==> src/rtl/serial_frame_rx_pkg.sv <==
// Shared definitions for the serial frame receiver: FSM state encoding,
// line-level bit values, frame length and the check-bit rule.
package serial_frame_rx_pkg;

    // Receiver states
    typedef enum logic [2:0] {
        ST_IDLE      = 3'd0,
        ST_DATA      = 3'd1,
        ST_CHECK     = 3'd2,
        ST_STOP      = 3'd3,
        ST_WAIT_IDLE = 3'd4
    } rx_state_e;

    // Line levels of the framing bits
    localparam logic START_BIT = 1'b0;
    localparam logic STOP_BIT  = 1'b1;

    // Default payload width and the resulting frame length (start + data + check + stop)
    localparam int DEFAULT_DATA_W = 8;
    localparam int FRAME_LEN      = DEFAULT_DATA_W + 3;

    // Frame length for an arbitrary payload width
    function automatic int frame_len(input int data_w);
        return data_w + 3;
    endfunction

    // The check bit is the inverse of the last data bit received (data bit 0)
    function automatic logic check_bit_of(input logic last_data_bit);
        return ~last_data_bit;
    endfunction

endpackage

==> src/rtl/serial_frame_rx_hold_reg.sv <==
// rx_hold_reg: output holding register of the serial frame receiver.
// Owns the received byte, its valid flag, the consumer acknowledge and the
// sticky overrun flag.
module rx_hold_reg #(
    parameter int DATA_W = 8
) (
    input  logic              CLK,
    input  logic              RST,
    input  logic              i_load,
    input  logic [DATA_W-1:0] i_load_data,
    input  logic              i_ack,
    output logic [DATA_W-1:0] o_data,
    output logic              o_valid,
    output logic              o_overrun
);

    logic [DATA_W-1:0] r_data;
    logic              r_valid;
    logic              r_overrun;

    // Load a good byte, clear valid on acknowledge, latch overrun when an unread byte is overwritten
    always_ff @(posedge CLK) begin
        if (RST) begin
            r_data    <= '0;
            r_valid   <= 1'b0;
            r_overrun <= 1'b0;
        end else if (i_load) begin
            r_data  <= i_load_data;
            r_valid <= 1'b1;
            if (r_valid && !i_ack) begin
                r_overrun <= 1'b1;
            end
        end else if (r_valid && i_ack) begin
            r_valid <= 1'b0;
        end
    end

    assign o_data    = r_data;
    assign o_valid   = r_valid;
    assign o_overrun = r_overrun;

endmodule

==> src/rtl/serial_frame_rx.sv <==
// serial_frame_rx: one-bit-per-clock frame receiver.
// Frame: start(0), DATA_W data bits MSB first, check bit, stop(1).
// Optional macro CHECK_BIT_EN enables check-bit verification (check_err);
// without it the check bit is skipped and check_err is tied low.
module serial_frame_rx
    import serial_frame_rx_pkg::*;
#(
    parameter int DATA_W = 8
) (
    input  logic              CLK,
    input  logic              RST,
    input  logic              serial_in,
    input  logic              data_ack,
    output logic [DATA_W-1:0] data_out,
    output logic              data_valid,
    output logic              busy,
    output logic              frame_err,
    output logic              check_err,
    output logic              overrun
);

    localparam int CNT_W = $clog2(DATA_W + 1);

    rx_state_e         r_state;
    logic [CNT_W-1:0]  r_cnt;
    logic [DATA_W-1:0] r_shift;
    logic              r_busy;
    logic              r_frame_err;
    logic              w_check_bad;
    logic              w_stop_ok;
    logic              w_load;

`ifdef CHECK_BIT_EN
    logic r_check;
    logic r_check_err;

    assign w_check_bad = (r_check != check_bit_of(r_shift[0]));
    assign check_err   = r_check_err;
`else
    assign w_check_bad = 1'b0;
    assign check_err   = 1'b0;
`endif

    assign w_stop_ok = (serial_in == STOP_BIT);
    // A good frame is handed to the holding register on the stop-sample edge
    assign w_load    = (r_state == ST_STOP) && w_stop_ok && !w_check_bad;

    // Frame reception state machine with registered busy and error pulses
    always_ff @(posedge CLK) begin
        if (RST) begin
            r_state     <= ST_IDLE;
            r_cnt       <= '0;
            r_shift     <= '0;
            r_busy      <= 1'b0;
            r_frame_err <= 1'b0;
`ifdef CHECK_BIT_EN
            r_check     <= 1'b0;
            r_check_err <= 1'b0;
`endif
        end else begin
            r_frame_err <= 1'b0;
`ifdef CHECK_BIT_EN
            r_check_err <= 1'b0;
`endif
            case (r_state)
                ST_IDLE: begin
                    if (serial_in == START_BIT) begin
                        r_state <= ST_DATA;
                        r_cnt   <= '0;
                        r_busy  <= 1'b1;
                    end else begin
                        r_busy  <= 1'b0;
                    end
                end
                ST_DATA: begin
                    r_shift <= {r_shift[DATA_W-2:0], serial_in};
                    r_cnt   <= r_cnt + CNT_W'(1);
                    r_busy  <= 1'b1;
                    if (r_cnt == CNT_W'(DATA_W - 1)) begin
                        r_state <= ST_CHECK;
                    end
                end
                ST_CHECK: begin
`ifdef CHECK_BIT_EN
                    r_check <= serial_in;
`endif
                    r_state <= ST_STOP;
                    r_busy  <= 1'b1;
                end
                ST_STOP: begin
`ifdef CHECK_BIT_EN
                    r_check_err <= w_check_bad;
`endif
                    if (w_stop_ok) begin
                        r_state <= ST_IDLE;
                        r_busy  <= 1'b0;
                    end else begin
                        // Line stuck low after the frame: wait for it to return high
                        r_frame_err <= 1'b1;
                        r_state     <= ST_WAIT_IDLE;
                        r_busy      <= 1'b1;
                    end
                end
                ST_WAIT_IDLE: begin
                    if (serial_in == STOP_BIT) begin
                        r_state <= ST_IDLE;
                        r_busy  <= 1'b0;
                    end else begin
                        r_busy  <= 1'b1;
                    end
                end
                default: begin
                    r_state <= ST_IDLE;
                    r_busy  <= 1'b0;
                end
            endcase
        end
    end

    rx_hold_reg #(
        .DATA_W (DATA_W)
    ) u_hold (
        .CLK         (CLK),
        .RST         (RST),
        .i_load      (w_load),
        .i_load_data (r_shift),
        .i_ack       (data_ack),
        .o_data      (data_out),
        .o_valid     (data_valid),
        .o_overrun   (overrun)
    );

    assign busy      = r_busy;
    assign frame_err = r_frame_err;

endmodule
==> config.mk <==
export PLATFORM = asap7
export DESIGN_NAME = serial_frame_rx
export DESIGN_NICKNAME = d
export VERILOG_FILES = /design/src/rtl/serial_frame_rx_pkg.sv /design/src/rtl/serial_frame_rx_hold_reg.sv /design/src/rtl/serial_frame_rx.sv
export SDC_FILE = /design/constraint.sdc
export NUM_CORES = 1
export LEC_CHECK = 0
export ABC_AREA = 1
export BUFFER_PORTS_ARGS = -buffer_cell BUFx2_ASAP7_75t_R
export CORE_ASPECT_RATIO = 1.1
export CORE_MARGIN = 1
export CORE_UTILIZATION = 38
export CORNER = TC
export DETAILED_ROUTE_END_ITERATION = 12
export GPL_ROUTABILITY_DRIVEN = 0
export PLACE_DENSITY = 0.62
export SYNTH_ARGS = -nofsm -noshare
export SYNTH_HDL_FRONTEND = slang
export SYNTH_SLANG_ARGS = --single-unit
==> constraint.sdc <==
# times in ps, capacitances in fF
create_clock -name CLK -period 190 [get_ports CLK]
set_clock_uncertainty 15 [all_clocks]
set_input_delay 19 -clock CLK [delete_from_list [all_inputs] [get_ports CLK]]
set_output_delay 19 -clock CLK [all_outputs]
set_load 2 [all_outputs]
==> Word-level counts from Yosys, hierarchy flattened <==
Index checks and enable logic that the tools add are counted.
Widths: inputs -> output; s select.
{ "totals": {"reg_bits": 27, "input_bits": 4, "output_inout_bits": 13, "elab_cells": 42} }
{ "op_classes": {"addsub": 1, "n_eq_ne": 8, "muxes": 11, "n_bitwise": 1, "n_reduce_logical": 13} }
{ "ops": {"columns": ["operator", "count"], "rows": [
  ["$pmux 3 s5", 1],
  ["$mux 3", 4],
  ["$pmux 4 s2", 1],
  ["$eq 3x2->1 const B", 2],
  ["$ne 2x2->1 const B", 3],
  ["$add 4x1->4 const B", 1],
  ["$eq 4x3->1 const B", 1],
  ["$mux 4", 1],
  ["$reduce_and 2->1", 2],
  ["$reduce_bool 2->1", 2],
  ["$reduce_or 2->1", 2],
  ["$eq 3x1->1 const B", 1],
  ["$eq 3x3->1 const B", 1],
  ["$logic_and 1x1->1", 3],
  ["$logic_not 3->1", 1],
  ["$mux 1", 3],
  ["$reduce_and 3->1", 1],
  ["$reduce_or 3->1", 1],
  ["$pmux 1 s2", 1],
  ["$logic_not 1->1", 1],
  ["$not 1->1", 1]
]} }

==> Longest topological paths before layout <==
Gate-level depths: netlist of run 1.
{ "depth": {"ltp_word": 3, "ltp_mapped": 7, "depth_no_buf": 6} }

==> Hierarchy <==
From an unflattened synthesis of run 1, not the netlist that was laid out.
{ "hier_totals": {"hier_cells": 145, "hier_area_um2": 19.202} }
{ "modules_own_cells": {"columns": ["module", "instances", "cells_per_inst", "area_each_um2", "seq_area_each_um2"], "rows": [
  ["serial_frame_rx", 1, 102, 13.035, 4.957],
  ["rx_hold_reg", 1, 43, 6.167, 2.916]
]} }

==> Least setup slack after synthesis of run 1 <==
Ideal clock, no wire load.
{ "synth_timing": {"kind": "register to register", "from": "reg r_state[0]", "to": "reg u_hold.r_data[6], in the netlist u_hold.o_data[6]", "setup_ps": 20.9, "arrival_time_ps": 177.4, "path_slack_ps": -23.3, "path_stages_with_launch": 7, "period_less_slack_ps": 213.3, "path_cell_list": "DFFHQNx1 -> BUFx12f -> NOR2x2 -> NAND3x2 -> BUFx12f -> OAI21x1 -> AOI21x1"} }
{ "synth_between": {"elab_chain_cells": 2} }
{ "synth_lines": {"columns": ["item", "line", "text"], "rows": [
  ["from (decl)", "serial_frame_rx.sv:24", "rx_state_e r_state;"],
  ["from (signal assigned)", "serial_frame_rx.sv:51", "r_state <= ST_IDLE;"],
  ["from (signal assigned)", "serial_frame_rx.sv:68", "r_state <= ST_DATA;"],
  ["from (signal assigned)", "serial_frame_rx.sv:80", "r_state <= ST_CHECK;"],
  ["$eq 3x2->1", "serial_frame_rx.sv:46", "assign w_load = (r_state == ST_STOP) && w_stop_ok && !w_check_bad;"],
  ["$logic_and 1x1->1", "serial_frame_rx.sv:46", null],
  ["to (signal assigned)", "serial_frame_rx_hold_reg.sv:28", "r_data <= i_load_data;"],
  ["to (decl)", "serial_frame_rx_hold_reg.sv:17", "logic [DATA_W-1:0] r_data;"]
]} }
No other way between the ends.
A chain may end at the register's enable or synchronous reset.

==> Worst setup path after layout of run 1 <==
{ "layout_timing": {"from": "reg r_state[1]", "to": "reg r_state[0]"} }
{ "layout_between": {"elab_chain_cells": 3, "elab_cells_between_ends": 10} }
{ "layout_lines": {"columns": ["item", "line", "text"], "rows": [
  ["$eq 3x1->1, or another cell as far along", "serial_frame_rx.sv:65", "case (r_state)"],
  ["$ne 2x2->1 (no line)", null, null],
  ["$reduce_and 3->1 (no line)", null, null]
]} }
Several ways; a longest one is shown, not always the timed one.

==> reports/summary.md, run 1 <==
The width of the die was 8.79 µm; the design area was 25.5 µm². The first TritonRoute pass finished after 2 iterations. In this run the worst path has a maximum fanout of 4. The fraction of layout instances using a drive strength above 1 was 37.7%. The tools report the detailed placement HPWL as 227 µm.

For the largest net degree at the start of global routing, the log shows 17. The endpoint class of the critical path is a register. The CTS root buffer is BUFx2.

The per-instance average area after synthesis was 0.131 µm²; the height of the chip was 9.47 µm. The most critical setup path has its startpoint at r_state[1]$_SDFFE_PP0P_. In this run the count of I/O pins placed on the die edge is 17. Summing the sequential cell areas from Yosys gives 40.8% of the chip area. The capturing instance or port of the critical path was r_state[0]$_SDFFE_PP0P_. Synthesized area: 19.3 µm². For this block, the routed nets add up to 318 µm of wire.

Of the available clock period, the critical path in the final layout requires 111%. The logs give 4720 MHz for the upper clock frequency limit and 270 for the fill cell total of the finished layout. The first global-routing pass estimated 547 µm of wire. Largest voltage drop on the vdd net: 0.00450 V. During placement, the flow inserted port buffers numbering 15. In this run the static leakage power is 0.0238 µW. The clock drives 27 sinks. Counting distinct cell types in the post-synthesis netlist gives 24. The critical path is of the reg2reg type. The flow ran to the end, but the final reports show violations. Counting I/O delays and the setup requirement, the final critical path takes 212 ps. At the later pin of the worst-skew pair, clock insertion delay measures 53 ps.

The finished layout holds 253 standard cells, fillers aside. The leftover overflow at the end of global routing was 0; the average via count per standard cell was 5.04. The number of flip-flops and latches in the synthesized netlist is 27. The gate count after technology mapping was 147.

In this run the standard cell core region covers 49.2 µm². H-tree depth: 1. Counting cells, the worst reg-to-reg path comes to 6.

The run gives 0 as the post-detailed-route DRC marker count. Site row count: 27. After detailed placement, the total cell area comes to 22.5 µm². The worst hold path belongs to the class in2reg. The actual transition at the worst max-transition pin came out at 55.3 ps.

The final reports fail on negative setup slack. After detailed routing, the average wire length per cell comes to 1.26 µm. The internal reg-to-reg setup slack is -22 ps. The count of warnings emitted by yosys came out at 1. The total length of routed M3 wires is 173 µm. Setup violations remaining at the end of the flow were counted as 25. At the end of the flow, the number of nets in the layout was 204. For the setup slack after layout, the log shows -21.7 ps. Before CTS, the worst setup slack after placement is -26.1 ps. After detailed placement, the design holds a cell count of 227. The number of hold-slack violations in the final timing report came out at 0. The tools report the capture point of the worst reg-to-reg path as r_state[0]$_SDFFE_PP0P_. The net count after synthesis was 151. The routed design uses 15 µm of M4 wire.

The max-slew violation count was 0. Setup repair after global routing could not meet its margin everywhere. The post-route antenna net violation count was 0. For this design the ratio of total power to cell area is 17600 nW/µm². The kind of start point of the critical path is a register. The number of antenna diodes in the final layout is 0. The detailed router finished its first iteration with 7 violations. The via count of the first global-routing pass is 1271. The top layer used by detailed routing is M5. The run gives 219 ps as the endpoint required time on the critical path.

TritonCTS built the clock tree. The detailed-routing wirelength on M2 was 119 µm; the count of max-cap constraint violations was 0. For the initial standard-cell utilization of the core, the log shows 39.2%.

Number of vias after detailed routing: 1274. The area of the multi-input gates is 9.08 µm², and the clock transition at the register clock pins on the worst setup and hold paths after CTS is 49 ps. Compared with the post-synthesis result, the final layout area differs by 32.4%.

The run gives 7.89 µm² as the sequential cell area in the final layout. Die footprint: 83.2 µm². Clock tree synthesis inserted a total of 3 buffers. The worst register-to-register path begins at r_state[1]$_SDFFE_PP0P_. The global-route usage over all layers was 5.17%; the worst slew margin relative to its limit was 82.7%.

Data arrives at the worst endpoint at 241 ps. The maximum clock insertion buffer count was 2.
## worst max-delay path: stages (launching register included)
cell and delay (ps):
DFFHQNx2 84, BUFx3 30, BUFx3 20, INVx1 8, OA211x2 25, INVx1 9
AOI21x1 12
## report_power, final
part | switching [µW] | internal (µW) | total, µW
Clock | 54.6 | 68.5 | 123
Sequential | 12.1 | 189 | 202
Combinational | 66.6 | 58.4 | 125
Total | 133 | 316 | 450
## cell families (layout without fill, tap and decap cells)
logic type	after synthesis	after routing	share of synthesized area [%]
other cells	1	1	0.227
flops	27	27	40.8
compound gates	51	51	29.7
simple gates	25	27	13.8
buf+inv	42	92	14.7
xor+xnor	1	1	0.832
## per-layer routing
layer	up-vias	global-route usage [%]
M5	0	2.10
M3	29	11.3
M2	674	10.1
M7	-	0
M6	0	0
M4	12	1.49
M1	559	-
## layout by cell type, fill, tap and decap left out, types with 3 or more instances in the layout
master | synthesis | final
BUFx2 | 3 | 20
NOR2x1 | 9 | 9
AOI21x1 | 26 | 26
NAND2x1 | 8 | 6
BUFx6f | 2 | 4
NOR2x2 | 2 | 3
NAND2x2 | 1 | 3
AO21x1 | 8 | 8
BUFx3 | 0 | 33
INVx1 | 32 | 31
DFFHQNx1 | 27 | 26
OAI21x1 | 13 | 13
## cell type report
cell class	count	area share, %
Inverter	34	6.17
Clock buffer	4	2.57
Tap cell	54	6.17
Timing Repair Buffer	54	18.4
Tie cell	1	0.171
Multi-Input combinational cell	79	35.6
Sequential cell	27	30.9
## what timing repair did
| item | CTS | global route |
|---|---|---|
| endpoints found under the hold margin | 26 | 0 |
| setup buffers | 6 | 8 |
| pin swaps | 22 | 7 |
| hold buffers | 6 | 0 |
| cloned | 2 | 0 |
| gates resized for setup | 6 | 6 |
| endpoints found under the setup margin | 26 | 36 |
## Yosys cell counts (all sizes together)
cell	number	area, µm²
OAI22	1	0.146
NAND2	9	0.846
NAND3	1	0.292
OA211	1	0.117
AO21	8	0.700
INV	34	1.53
AOI21	26	3.03
DFFHQN	27	7.87
OR2	1	0.0875
NOR3	1	0.160
OA21	2	0.204
TIELO	1	0.0437
OR3	1	0.0875
NOR2	11	1.08
XOR2	1	0.160
OR4	1	0.102
OAI21	13	1.52
BUF	8	1.30
## stage by stage
stage / util [%] / hold WS (ps) / TNS (ps) / total power [µW]
2_1_floorplan: - / 17.2 / -221 / 296
3_3_place_gp: 45.7 / 35.0 / -414 / 315
3_5_place_dp: 45.7 / 36.5 / -474 / 317
4_1_cts: 50.2 / 0.713 / -380 / 447
5_1_grt: 51.9 / 2.48 / -548 / 463
6_report: 51.9 / 2.16 / -380 / 450
## state kept, by name (all words and copies together), names as in the netlist
register and count:
u_hold.o_valid 1, frame_err 1, r_cnt 4, u_hold.o_data 8
r_state 3, r_shift 8, u_hold.o_overrun 1, busy 1
## worst min path at each step
stage	startpoint	depth (start not counted)	endpoint
after global placement	data_ack	4	u_hold.o_valid$_SDFFE_PP0P_
after CTS	data_ack	6	u_hold.o_valid$_SDFFE_PP0P_
final	serial_in	4	busy$_SDFF_PP0_
after detailed placement	data_ack	4	u_hold.o_valid$_SDFFE_PP0P_
after floorplan	serial_in	2	r_state[2]$_SDFFE_PP0P_
after global routing	serial_in	4	busy$_SDFF_PP0_
Note: power is estimated with default switching activity, not from simulation.
==> run 2: changes to the inputs <==
--- a/config.mk
+++ b/config.mk
@@ -5,7 +5,6 @@
 export SDC_FILE = /design/constraint.sdc
 export NUM_CORES = 1
 export LEC_CHECK = 0
-export ABC_AREA = 1
 export BUFFER_PORTS_ARGS = -buffer_cell BUFx2_ASAP7_75t_R
 export CORE_ASPECT_RATIO = 1.1
 export CORE_MARGIN = 1
==> reports/summary.md, run 2 <==
The run finished, with violations left. The checks that failed: negative setup slack. STA classifies the critical path startpoint as a register. Counting every net in the synthesized netlist gives 140.

The detailed router placed 1419 vias in this run. The die is 8.80 µm wide. Setup slack on the worst reg-to-reg path comes out at -14 ps. The CTS root buffer was BUFx2. The total clock buffers created by CTS is 3. The routed design has 366 µm of wire.

Setup repair after global routing could not meet its margin everywhere. The clock transition at the register clock pins on the worst setup and hold paths after CTS was 48 ps; the sequential-to-total area share from yosys stat was 40.7%. After the first detailed-routing iteration, the DRC count stood at 73. In the final design database the tool counted 187 nets. After detailed placement, the total cell area comes to 23.1 µm². On the critical path, the stage with the largest delay is an instance of DFFHQNx1. The via count of the first global-routing pass was 1307. Global routing used 5.42% of the available tracks across all layers. Category of cells accounting for the largest share of critical-path delay: flip-flops. The setup slack after layout came out at -14.3 ps. Leaving out fill and tap cells, the most frequent cells in the layout are DFFHQNx1, BUFx3, BUFx2. Counting cells, the worst reg-to-reg path comes to 4. The count of cell types in the netlist is 26.

Of the available clock period, the critical path in the final layout requires 108%. The die footprint is 83.5 µm², and the leftover overflow at the end of global routing is 0. The path class of the tightest hold or removal check is in2reg. The data arrival time of the worst path was 227 ps. Entering global routing, the biggest net connects 19 pins. The most frequent standard cell in the layout excluding fill and tap cells was DFFHQNx1.

The worst register-to-register path ends at u_hold.o_data[4]$_SDFFE_PP0P_. The run gives 1 as the H-tree depth. The average via count per standard cell is 6.01. The signal on the critical path passes through BUFx6f -> BUFx12f -> AND5x1 -> AOI211x1. Of all nets on the critical path, the largest fanout is 8.

The most critical setup path has its startpoint at r_state[2]$_SDFFE_PP0P_. Along the worst hold path, the cell count comes to 5. The post-route antenna net violation count is 0. The share of total power dissipated in the clock network is 33.6%.

Summed over all nets, the switching power comes to 87.8 µW. The tool flagged a number of max-cap violations equal to 0. Gate count after technology mapping: 136. The run gives 19.3 µm² as the synthesized area. By area the synthesized netlist is led by DFFHQNx1, AOI211x1, AND5x1, AND4x1, INVx1.

Internal power: 276 µW. TritonCTS built the clock tree. Final critical-path required period: 204 ps. The max-slew violation count is 0. The clock net in this run drives a total of 27 sinks.

Sum of buffers and inverters on the critical path: 2. The initial standard-cell utilization of the core was 39.3%. By instance count, the leading cell after synthesis is DFFHQNx1.

The tools report the number of top-level pins as 17. In this run, synthesis produced a sequential element count of 27. Dividing the detail-routed wire length by the instance count gives 1.55 µm. The per-instance average area after synthesis came out at 0.142 µm². The height of the chip came out at 9.48 µm.

The fraction of layout instances using a drive strength above 1 was 46.7%. After routing the design area is 26.6 µm². The number of port buffers was 15; the total core area was 49.2 µm². For the detailed placement HPWL, the log shows 242 µm. IR analysis of the VDD net gives a maximum drop of 0.00425 V. In this run the static leakage power is 0.0266 µW. The tools report the endpoint class of the critical path as a register. The proportion of power drawn by combinational gates is 15.8%. In this run the critical register-to-register path is launched from r_state[2]$_SDFFE_PP0P_. Measured against its own limit, the worst slew margin works out to 78.7%.

At the pin with the least slew margin, the transition time is 68.3 ps. The biggest cell delay along the critical path works out to 79 ps. In this run the core area contains 27 standard-cell rows.

The pre-antenna-repair detailed-routing pass consisted of 2 iterations. The share of synthesized area in the top cell type comes to 40.7%. The clock insertion delay at the later pin of the skew report came out at 51 ps.

For hold timing, the worst endpoint is u_hold.o_valid$_SDFFE_PP0P_. For the count of warnings emitted by yosys, the log shows 1. Total power for the finished layout comes to 363 µW.

In this run the most critical hold path is launched from data_ack. The run gives 0 as the number of hold-slack violations in the final timing report. The first global-routing pass estimated 593 µm of wire.

The leading register cell type out of synthesis is DFFHQNx1. The maximum clock insertion buffer count is 2. Summed over all instances, the cell type with the most area after synthesis is DFFHQNx1.

The worst setup path is of the reg2reg kind. The repair_antennas step left the layout with diodes totalling 0. Net switching is 24.2% of the power. The area added between synthesis and finish was 37.3%; the power per unit of standard cell area was 13700 nW/µm². The async set-reset flop share out of synthesis works out to 0%. The run gives 50.6% as the sequential share of power. After synthesis, the most frequently instantiated cells are DFFHQNx1, INVx1, AOI211x1.

Setup violations remaining at the end of the flow were counted as 26. For the endpoint required time on the critical path, the log shows 213 ps. Upper clock frequency limit: 4890 MHz. Post-detailed-route DRC marker count: 0.
-- run 2: changes by cell type after synthesis, moves of 6 or more --
cell,delta
AOI211x1,+16
AND4x1,+10
NOR2x1,-8
AND5x1,+11
BUFx2,+6
OAI21x1,-13
AO21x1,-8
INVx1,-12
AOI21x1,-24
-- run 2: power groups by stage --
stage	clock [µW]	sequential, µW	combinational [µW]
4_1_cts	123	184	57.1
5_1_grt	127	185	59.6
6_report	122	184	57.5
3_3_place_gp	0	192	46.4
3_5_place_dp	0	192	47.3
2_1_floorplan	0	191	37.2
-- run 2: layout make-up --
type	instances	area (µm²)
Fill cell	230	22.6
Multi-Input combinational cell	71	9.81
Sequential cell	27	7.87
Timing Repair Buffer	57	5.58
Tap cell	54	1.57
Inverter	22	1.02
Clock buffer	4	0.656
Tie cell	1	0.0437
-- run 2: per-stage QoR --
step / hold slack [ps] / setup WS, ps / cells / TNS, ps / util (%)
after floorplan: 19.3 / -10.1 / 136 / -32.1 / -
after global placement: 35.1 / -11.8 / 210 / -116 / 47.0
after detailed placement: 35.9 / -16.4 / 210 / -137 / 47.0
after CTS: 2.93 / -16.1 / 228 / -270 / 52.4
after global routing: 2.27 / -20.8 / 236 / -412 / 54.0
final: 3.34 / -14.3 / 236 / -273 / 54.0
-- run 2: kinds of logic (layout without fill, tap and decap cells) --
family | count (synthesis) | count (layout) | share of synthesized area, %
buf+inv | 37 | 83 | 12.0
compound gates | 33 | 33 | 26.4
simple gates | 38 | 38 | 20.7
flops | 27 | 27 | 40.7
other cells | 1 | 1 | 0.226
-- run 2: what timing repair did --
item	4_1_cts	5_1_grt
setup buffers	8	7
resized for setup	8	3
gates cloned	1	1
pin swaps	12	5
setup endpoints to repair	22	33
hold buffers	5	0
endpoints found under the hold margin	21	0
-- run 2: how the worst max path moves through the flow --
stage                                     to  slack [ps]  depth (start not counted)
3_3_place_gp           r_cnt[2]$_SDFFE_PP0P_         -12                          4
6_report       u_hold.o_data[4]$_SDFFE_PP0P_         -14                          4
4_1_cts        u_hold.o_data[4]$_SDFFE_PP0P_         -16                          4
3_5_place_dp           r_cnt[2]$_SDFFE_PP0P_         -16                          4
2_1_floorplan          r_cnt[3]$_SDFFE_PP0P_         -10                          3
5_1_grt        u_hold.o_data[5]$_SDFFE_PP0P_         -21                          4
-- run 2: metal layers --
metal | global-route usage, % | part of all wire, % | wire length, µm
M3 | 11.8 | 51 | 188
M4 | 1.33 | 7.1 | 26
M5 | 0.893 | 1.6 | 6
M7 | 0 | 0 | 0
M2 | 12.0 | 40 | 145
M6 | 0 | 0 | 0
-- run 2: tightest hold or removal path, stage by stage --
cell and delay [ps]:
BUFx2 13, BUFx2 16, BUFx2 15, OR2x2 19
AOI21x1 9
==> run 3: changes to the inputs <==
--- a/config.mk
+++ b/config.mk
@@ -10,6 +10,7 @@
 export CORE_MARGIN = 1
 export CORE_UTILIZATION = 38
 export CORNER = TC
+export CTS_BUF_LIST = BUFx8_ASAP7_75t_R BUFx16f_ASAP7_75t_R
 export DETAILED_ROUTE_END_ITERATION = 12
 export GPL_ROUTABILITY_DRIVEN = 0
 export PLACE_DENSITY = 0.62
==> reports/summary.md, run 3 (synthesis gave the netlist of run 2 again) <==
VDD sags by at most 0.00442 V. Summed over all layers, the routed wires come to 393 µm. The routed layout has 1440 vias. Clock latency on the worst-skew pair, taken at its later pin, is 47 ps. The tools report the CTS root buffer as BUFx8. Before antenna repair, the detailed router went through 2 iterations. The flow ran to the end, but the final reports show violations. The final reports fail on negative setup slack. The post-detailed-route DRC marker count is 0, and the utilization after layout is 55.5%. The relative contribution of the clock network to total power was 37.2%; the proportion of power drawn by combinational gates was 15.1%.

In the finished design, the share of the clock period the worst path needs comes to 108%. The die covers 83.5 µm². The tree built by TritonCTS fans out to 27 sinks. The net switching fraction of the power is 23.7%.

Before CTS, the worst setup slack after placement is -16.4 ps. For the number of hold-slack violations in the final timing report, the log shows 0. The worst setup path is captured at a register. Entering global routing, the biggest net connects 19 pins.

The H-tree depth was 1. The longest clock path from root to sink contains 2 buffers. Final critical-path required period: 205 ps.

The tools report the via count of the first global-routing pass as 1321. The post-route netlist has 48.0% of its cells at a drive strength greater than 1. The analysis attributes to cell leakage a power of 0.0262 µW. TritonCTS built the clock tree. 0 antenna diodes ended up in the layout.

The final layout contains 182 nets. In the layout the commonest cells are DFFHQNx1, BUFx3, INVx1. Sequential share of power: 47.8%. The total overflow left after global routing is 0. The power per unit of standard cell area was 14300 nW/µm²; the clock transition at the register clock pins on the worst setup and hold paths after CTS was 20 ps. The run gives 0 as the max-slew violation count. The category of the critical setup timing path was reg2reg.

At the pin with the least slew margin, the transition time is 71.1 ps. After detailed routing, the average wire length per cell comes to 1.70 µm. The width of the die was 8.80 µm. Setup violations remaining at the end of the flow were counted as 25.

Once the floorplan was initialized, standard cells occupied 39.3% of the core. The number of port buffers was 15. The global-route wire length before repair is 604 µm, and the total clock buffers created by CTS is 3. Data arrives at the worst endpoint at 227 ps. The starting DRC count in detailed routing was 43. Using the TritonRoute via totals, the vias-per-cell ratio works out to 6.23. Setup repair after global routing could not meet its margin everywhere. After floorplanning, the core was divided into 27 placement rows.

Summed over all nets, the switching power comes to 92.6 µW. For the worst slew margin relative to its limit, the log shows 77.8%. The setup slack after layout is -14.9 ps, and the endpoint required time on the critical path is 212 ps. Timing would allow up to 4880 MHz. The tools report the global-route usage over all layers as 5.58%. Cell internal power was estimated by the tool at 298 µW. The area added between synthesis and finish came out at 41.1%. The most frequent standard cell in the layout excluding fill and tap cells was DFFHQNx1.

The number of top-level pins is 17, and the count of max-cap constraint violations is 0. The kind of path behind the tightest hold check is in2reg. The tools report the post-route antenna net violation count as 0. The kind of start point of the critical path was a register.

The detailed placement HPWL was 242 µm; the height of the chip was 9.48 µm. The total core area is 49.2 µm². Along the worst path, the maximum fanout reaches 6.
run 3: metrics by stage:
stage                     cell area, µm²  total power, µW  hold slack [ps]  instances  setup TNS (ps)
after global routing                27.3              397             2.35        231            -275
after detailed placement            23.1              239             35.9        210            -137
after global placement              23.1              238             35.1        210            -116
after CTS                           26.7              388             1.34        226            -148
after floorplan                     19.7              229             19.3        136           -32.1
final                               27.3              391             1.20        231            -223
run 3: layout make-up:
| cell class | count | area [µm²] |
|---|---|---|
| repair buffers | 52 | 5.09 |
| tie cells | 1 | 0.0437 |
| clock buffers | 4 | 0.846 |
| multi-input cells | 71 | 10.9 |
| inverters | 22 | 1.02 |
| flip-flops and latches | 27 | 7.87 |
| well taps | 54 | 1.57 |
| fillers | 213 | 21.9 |
run 3: worst paths after layout:
kind / startpoint / endpoint / slack, ps / depth (start not counted)
max reg2reg: r_state[2]$_SDFFE_PP0P_ / r_cnt[2]$_SDFFE_PP0P_ / -15 / 3
max: r_state[2]$_SDFFE_PP0P_ / r_cnt[2]$_SDFFE_PP0P_ / -15 / 3
min reg2reg: u_hold.o_overrun$_SDFFE_PP0P_ / u_hold.o_overrun$_SDFFE_PP0P_ / 38 / 1
min: RST / frame_err$_SDFF_PP0_ / 1 / 4
run 3: per-layer routing:
metal | vias up | wire length (µm) | GRT usage (%) | part of all wire, %
M7 | - | 0 | 0 | 0
M6 | 0 | 0 | 0 | 0
M5 | 0 | 6 | 1.10 | 1.5
M4 | 9 | 20 | 1.48 | 5.1
M3 | 53 | 210 | 12.1 | 53
M2 | 801 | 155 | 12.1 | 39
M1 | 577 | - | - | -
run 3: worst max-delay path, cell delays in order, from the launching register on:
cell	delay [ps]
DFFHQNx1	75
BUFx6f	32
AND5x1	43
OA31x2	29
run 3: repair_timing:
item                                   4_1_cts  5_1_grt
endpoints found under the hold margin        2        0
hold buffers                                 3        0
cloned                                       2        1
setup endpoints to repair                   21       26
setup buffers                                7        4
resized for setup                           12        5
pin swaps                                   14        9
run 3: power by group through the flow:
stage / logic [µW] / clock network (µW) / registers [µW]
floorplan: 37.2 / 0 / 191
global placement: 46.4 / 0 / 192
detailed placement: 47.3 / 0 / 192
CTS: 55.6 / 146 / 186
global route: 60.9 / 150 / 187
finish: 58.8 / 145 / 187
